`src/rtl/row_seq_mux_pkg.sv`:
```
// Shared definitions for the row sequencer: default geometry and scan FSM encoding.
package row_seq_mux_pkg;

    localparam int unsigned DEFAULT_DATA_WIDTH = 32;
    localparam int unsigned DEFAULT_NUM_ROWS   = 10;
    localparam int unsigned DEFAULT_SEL_WIDTH  = 4;

    typedef enum logic [1:0] {
        ST_IDLE = 2'd0,
        ST_SCAN = 2'd1,
        ST_DONE = 2'd2
    } scan_state_e;

endpackage

```
`src/rtl/row_seq_mux_select.sv`:
```
// Pure combinational row lookup: index -> row word, with an in-range flag.
module row_select_comb
    import row_seq_mux_pkg::*;
#(
    parameter int unsigned DATA_WIDTH = DEFAULT_DATA_WIDTH,
    parameter int unsigned NUM_ROWS   = DEFAULT_NUM_ROWS,
    parameter int unsigned SEL_WIDTH  = DEFAULT_SEL_WIDTH
) (
    input  logic [NUM_ROWS*DATA_WIDTH-1:0] rows_in,
    input  logic [SEL_WIDTH-1:0]           idx,
    output logic [DATA_WIDTH-1:0]          row_c,
    output logic                           hit_c
);

    // Out-of-range indices yield zero with hit_c low, never a stale word.
    always_comb begin
        row_c = '0;
        hit_c = 1'b0;
        for (int k = 0; k < int'(NUM_ROWS); k++) begin
            if (idx == SEL_WIDTH'(k)) begin
                row_c = rows_in[k*DATA_WIDTH +: DATA_WIDTH];
                hit_c = 1'b1;
            end
        end
    end

endmodule

```
`src/rtl/row_seq_mux.sv`:
```
// Registered row multiplexer with manual select and a handshaked auto-scan over all rows.
module row_seq_mux
    import row_seq_mux_pkg::*;
#(
    parameter int unsigned DATA_WIDTH = DEFAULT_DATA_WIDTH,
    parameter int unsigned NUM_ROWS   = DEFAULT_NUM_ROWS,
    parameter int unsigned SEL_WIDTH  = DEFAULT_SEL_WIDTH
) (
    input  logic                           clk,
    input  logic                           rst,
    input  logic [NUM_ROWS*DATA_WIDTH-1:0] rows_in,
    input  logic [SEL_WIDTH-1:0]           sel,
    input  logic                           ena,
    input  logic                           mode,
    input  logic                           start,
    input  logic                           out_ready,
    output logic [DATA_WIDTH-1:0]          out,
    output logic                           out_valid,
    output logic [SEL_WIDTH-1:0]           out_idx,
    output logic                           busy,
    output logic                           done
);

    localparam logic [SEL_WIDTH-1:0] LAST_IDX = SEL_WIDTH'(NUM_ROWS - 1);

    scan_state_e           state_q, state_d;
    logic [DATA_WIDTH-1:0] out_q, out_d;
    logic                  out_valid_q, out_valid_d;
    logic [SEL_WIDTH-1:0]  out_idx_q, out_idx_d;
    logic                  busy_q, busy_d;
    logic                  done_q, done_d;

    logic [SEL_WIDTH-1:0]  lookup_idx_c;
    logic [DATA_WIDTH-1:0] row_c;
    logic                  hit_c;
    logic                  free_c;

    // During a scan out_idx_q doubles as the scan index; the lookup fetches the next row.
    always_comb begin
        lookup_idx_c = sel;
        if (state_q == ST_SCAN) begin
            lookup_idx_c = out_idx_q + SEL_WIDTH'(1);
        end else if (mode) begin
            lookup_idx_c = '0;
        end
    end

    row_select_comb #(
        .DATA_WIDTH (DATA_WIDTH),
        .NUM_ROWS   (NUM_ROWS),
        .SEL_WIDTH  (SEL_WIDTH)
    ) u_select (
        .rows_in (rows_in),
        .idx     (lookup_idx_c),
        .row_c   (row_c),
        .hit_c   (hit_c)
    );

    assign free_c = !out_valid_q || out_ready;

    always_comb begin
        state_d     = state_q;
        out_d       = out_q;
        out_valid_d = out_valid_q;
        out_idx_d   = out_idx_q;

        if (!ena) begin
            state_d     = ST_IDLE;
            out_d       = '0;
            out_valid_d = 1'b0;
            out_idx_d   = '0;
        end else begin
            unique case (state_q)
                ST_IDLE: begin
                    if (free_c) begin
                        if (!mode) begin
                            out_d       = row_c;
                            out_valid_d = hit_c;
                            out_idx_d   = hit_c ? sel : '0;
                        end else if (start) begin
                            state_d     = ST_SCAN;
                            out_d       = row_c;
                            out_valid_d = 1'b1;
                            out_idx_d   = '0;
                        end else begin
                            out_d       = '0;
                            out_valid_d = 1'b0;
                            out_idx_d   = '0;
                        end
                    end
                end
                ST_SCAN: begin
                    if (out_valid_q && out_ready) begin
                        if (out_idx_q == LAST_IDX) begin
                            state_d     = ST_DONE;
                            out_d       = '0;
                            out_valid_d = 1'b0;
                            out_idx_d   = '0;
                        end else begin
                            out_d       = row_c;
                            out_valid_d = 1'b1;
                            out_idx_d   = lookup_idx_c;
                        end
                    end
                end
                ST_DONE: begin
                    state_d = ST_IDLE;
                end
                default: begin
                    state_d     = ST_IDLE;
                    out_d       = '0;
                    out_valid_d = 1'b0;
                    out_idx_d   = '0;
                end
            endcase
        end

        busy_d = (state_d == ST_SCAN);
        done_d = (state_d == ST_DONE);
    end

    always_ff @(posedge clk or posedge rst) begin
        if (rst) begin
            state_q     <= ST_IDLE;
            out_q       <= '0;
            out_valid_q <= 1'b0;
            out_idx_q   <= '0;
            busy_q      <= 1'b0;
            done_q      <= 1'b0;
        end else begin
            state_q     <= state_d;
            out_q       <= out_d;
            out_valid_q <= out_valid_d;
            out_idx_q   <= out_idx_d;
            busy_q      <= busy_d;
            done_q      <= done_d;
        end
    end

    assign out       = out_q;
    assign out_valid = out_valid_q;
    assign out_idx   = out_idx_q;
    assign busy      = busy_q;
    assign done      = done_q;

endmodule

```
`config.mk`:
```
export PLATFORM = ihp-sg13g2
export DESIGN_NAME = row_seq_mux
export DESIGN_NICKNAME = d
export VERILOG_FILES = /design/src/rtl/row_seq_mux_pkg.sv /design/src/rtl/row_seq_mux_select.sv /design/src/rtl/row_seq_mux.sv
export SDC_FILE = /design/constraint.sdc
export NUM_CORES = 1
export LEC_CHECK = 0
export BUFFER_PORTS_ARGS = -buffer_cell sg13g2_buf_2
export CORE_UTILIZATION = 40
export CTS_CLUSTER_SIZE = 6
export DETAILED_ROUTE_END_ITERATION = 6
export PLACE_DENSITY = 0.82
export SLEW_MARGIN = 20
export SYNTH_ARGS = -nofsm -noshare
export SYNTH_HDL_FRONTEND = slang
export SYNTH_HIERARCHICAL = 1
export SYNTH_SLANG_ARGS = --single-unit
```
`constraint.sdc`:
```
create_clock -name clk -period 2 [get_ports clk]
set_input_delay 0 -clock clk [delete_from_list [all_inputs] [get_ports clk]]
set_output_delay 0 -clock clk [all_outputs]
set_load 0.01 [all_outputs]
```
==> summary.txt <==
DP Area = 11700 µm²
Iter 0 DRT Violations = 588
Tapcell Cnt = 0
grt ovf = 0
worst slack, placed = -0.0766 ns
CTS tree = done
mapped cell area = 8480 µm²
final worst slack = 0.0498 ns
via count = 6752
final setup vio count = 0
Min Clock Period, post-route = 1.95 ns
pin count of the biggest net entering global routing = 9
Achievable Freq = 513 MHz
Tot GR Track Use = 0.148
Syn Area/Cell = 14.1 µm²
Peak VDD IR = 10.5 mV
Final Hold Fails = 0
main combinational cell family by area after synthesis = compound AO/OA/AOI/OAI gates
crit path launch type = flop
vias per inst = 6.59
CP required = 2.04 ns
fraction of layout cells with a size suffix above 1 = 0.420
CTS Hold Bufs = 0
Simple-Gate Fraction of Synth Area = 0.260
Most used DFF post-synth = dfrbpq_1
CP Max Fanout = 8
Slew Viols, Final = 0
MaxCap Viol Count = 0
io pins = 369
Synth warnings = 4
Final Cell Area = 12000 µm²
Unique masters post-synth = 33
final std cells w/o fill = 1025
Leakage = 0.628 µW
Final Hold Slack = 0.0759 ns
CTS Sinks = 39
HP Class = in -> reg
routability cong. = 0.642
row count = 38
syn nets = 931
clock slew at reported path FFs = 0.03 ns
Initial Utilization = 0.407
die area = 32600 µm²
fin crit share = 0.975
Core Area = 20800 µm²
post-synthesis sequential area ratio = 0.226
routed len/inst = 36.8 µm
slew margin rel. = 0.886
die height = 181 µm
Compound-Gate Fraction of Synth Area = 0.277
Crit. End Element = flop
post-synthesis mux area share = 0.117
total CTS buffers = 9
max-fanout violation count = 0
clock tree root buffer cell = buf_8
PortBufs = 368
most common cell after layout, fill and taps aside = buf_2
Area Overhead vs Synth = 42.1%
Clock Skew = 0.00411 ns
Mapped Cells = 601
Ant. Diodes = 0
post-synthesis xor/xnor area fraction = 0.00343
DRT Pass-1 Iters = 5
Arr. time, crit path = 1.99 ns
post-detail-place hpwl = 32.9 mm
Die Wd = 181 µm
status = completed
Placed Cells = 1006
first-pass GRT wire length = 52.7 mm
antenna violations before repair = 0
final WL = 37.8 mm
Power Density = 249 nW/µm²
drc violations = 0
most frequent cells in the layout = buf_2 (389), a22oi_1 (109), buf_1 (77)
Tightest Pin Transition = 0.287 ns
antenna viol nets, final = 0
Core Util, Final = 0.579
#FFs+latches synth = 39
Max Root-Sink Buffers = 2
Clock Latency Late Sink = 0.17 ns
final layout net count = 1356
critical path class = reg -> reg
H-tree depth = 3
vias in the first global route = 6709
## metal layers
metal	up-vias	track usage	routed length, µm
Metal1	3149	-	-
Metal2	3165	0.343	17100
Metal3	422	0.245	17600
Metal4	16	0.0150	3010
Metal5	-	0	106
## power breakdown
part           internal, µW  switching (µW)
clock                   332             214
sequential             1180            39.9
combinational           604             625
total                  2120             879
## cell usage after synthesis (11+ instances only)
master / n / share of area
a22oi_1: 109 / 0.14
o21ai_1: 41 / 0.044
dfrbpq_1: 39 / 0.23
a21o_1: 38 / 0.057
mux2_1: 38 / 0.081
and3_1: 37 / 0.055
nand2_1: 30 / 0.026
nand2b_1: 25 / 0.027
nor2_1: 25 / 0.021
and2_1: 19 / 0.020
buf_2: 19 / 0.020
a21oi_1: 18 / 0.019
buf_8: 17 / 0.047
nand3_1: 17 / 0.018
inv_1: 14 / 0.0090
nor2b_1: 14 / 0.015
buf_4: 12 / 0.021
or2_1: 11 / 0.012
## stage by stage
stage                     setup TNS (ns)  power [µW]
after floorplan                        0        1920
after global placement                 0        2380
after detailed placement          -0.399        2390
after CTS                              0        2940
after global routing             -0.0920        3110
final                                  0        3000
## state kept, by name (all words and copies together) (netlist names)
name / count
out_valid: 1
busy: 1
out_idx: 4
done: 1
out: 32
## worst max-delay path, stage by stage, from the launching register on
cell and delay (ns):
dfrbpq_1 0.22, nor2b_2 0.22, and2_1 0.14, a22oi_1 0.13, buf_2 0.16, buf_1 0.18
o21ai_1 0.22, nor2b_1 0.20, and2_1 0.14, a221oi_1 0.10, o21ai_1 0.10
## what timing repair did
item                                    CTS  global route
pin swaps                                 0             4
hold endpoints to repair                  0             0
endpoints found under the setup margin   16            31
cloned                                    0             0
setup buffers                             0             9
resized for setup                         2            17
## cell type report
| type | count | area (µm²) |
|---|---|---|
| Fill cell | 1193 | 8780 |
| Clock inverter | 1 | 5.44 |
| Inverter | 14 | 78.0 |
| Sequential cell | 39 | 1910 |
| Multi-Input combinational cell | 488 | 5610 |
| Clock buffer | 9 | 212 |
| Timing Repair Buffer | 474 | 4230 |
## logic make-up (layout without fill, tap and decap cells)
family | after synthesis | count (layout)
and+or+nand+nor | 224 | 224
xor gates and xnor gates | 2 | 2
muxes | 46 | 46
DFF | 39 | 39
AOI/OAI and AO/OA | 216 | 216
buffers and inverters | 74 | 498
## worst paths after layout
path | start | to | slack (ns) | cells past startpoint
worst max-delay path | busy | out_idx[3] | 0.05 | 10
worst max register to register | busy | out_idx[3] | 0.05 | 10
max in group asynchronous | rst | out[13] | 1.32 | 4
worst min register to register | out_valid | out_valid | 0.33 | 2
min in group asynchronous | rst | out[4] | 0.16 | 2
worst min-delay path | ena | done | 0.08 | 3
Power figures use the tool's default switching activity.
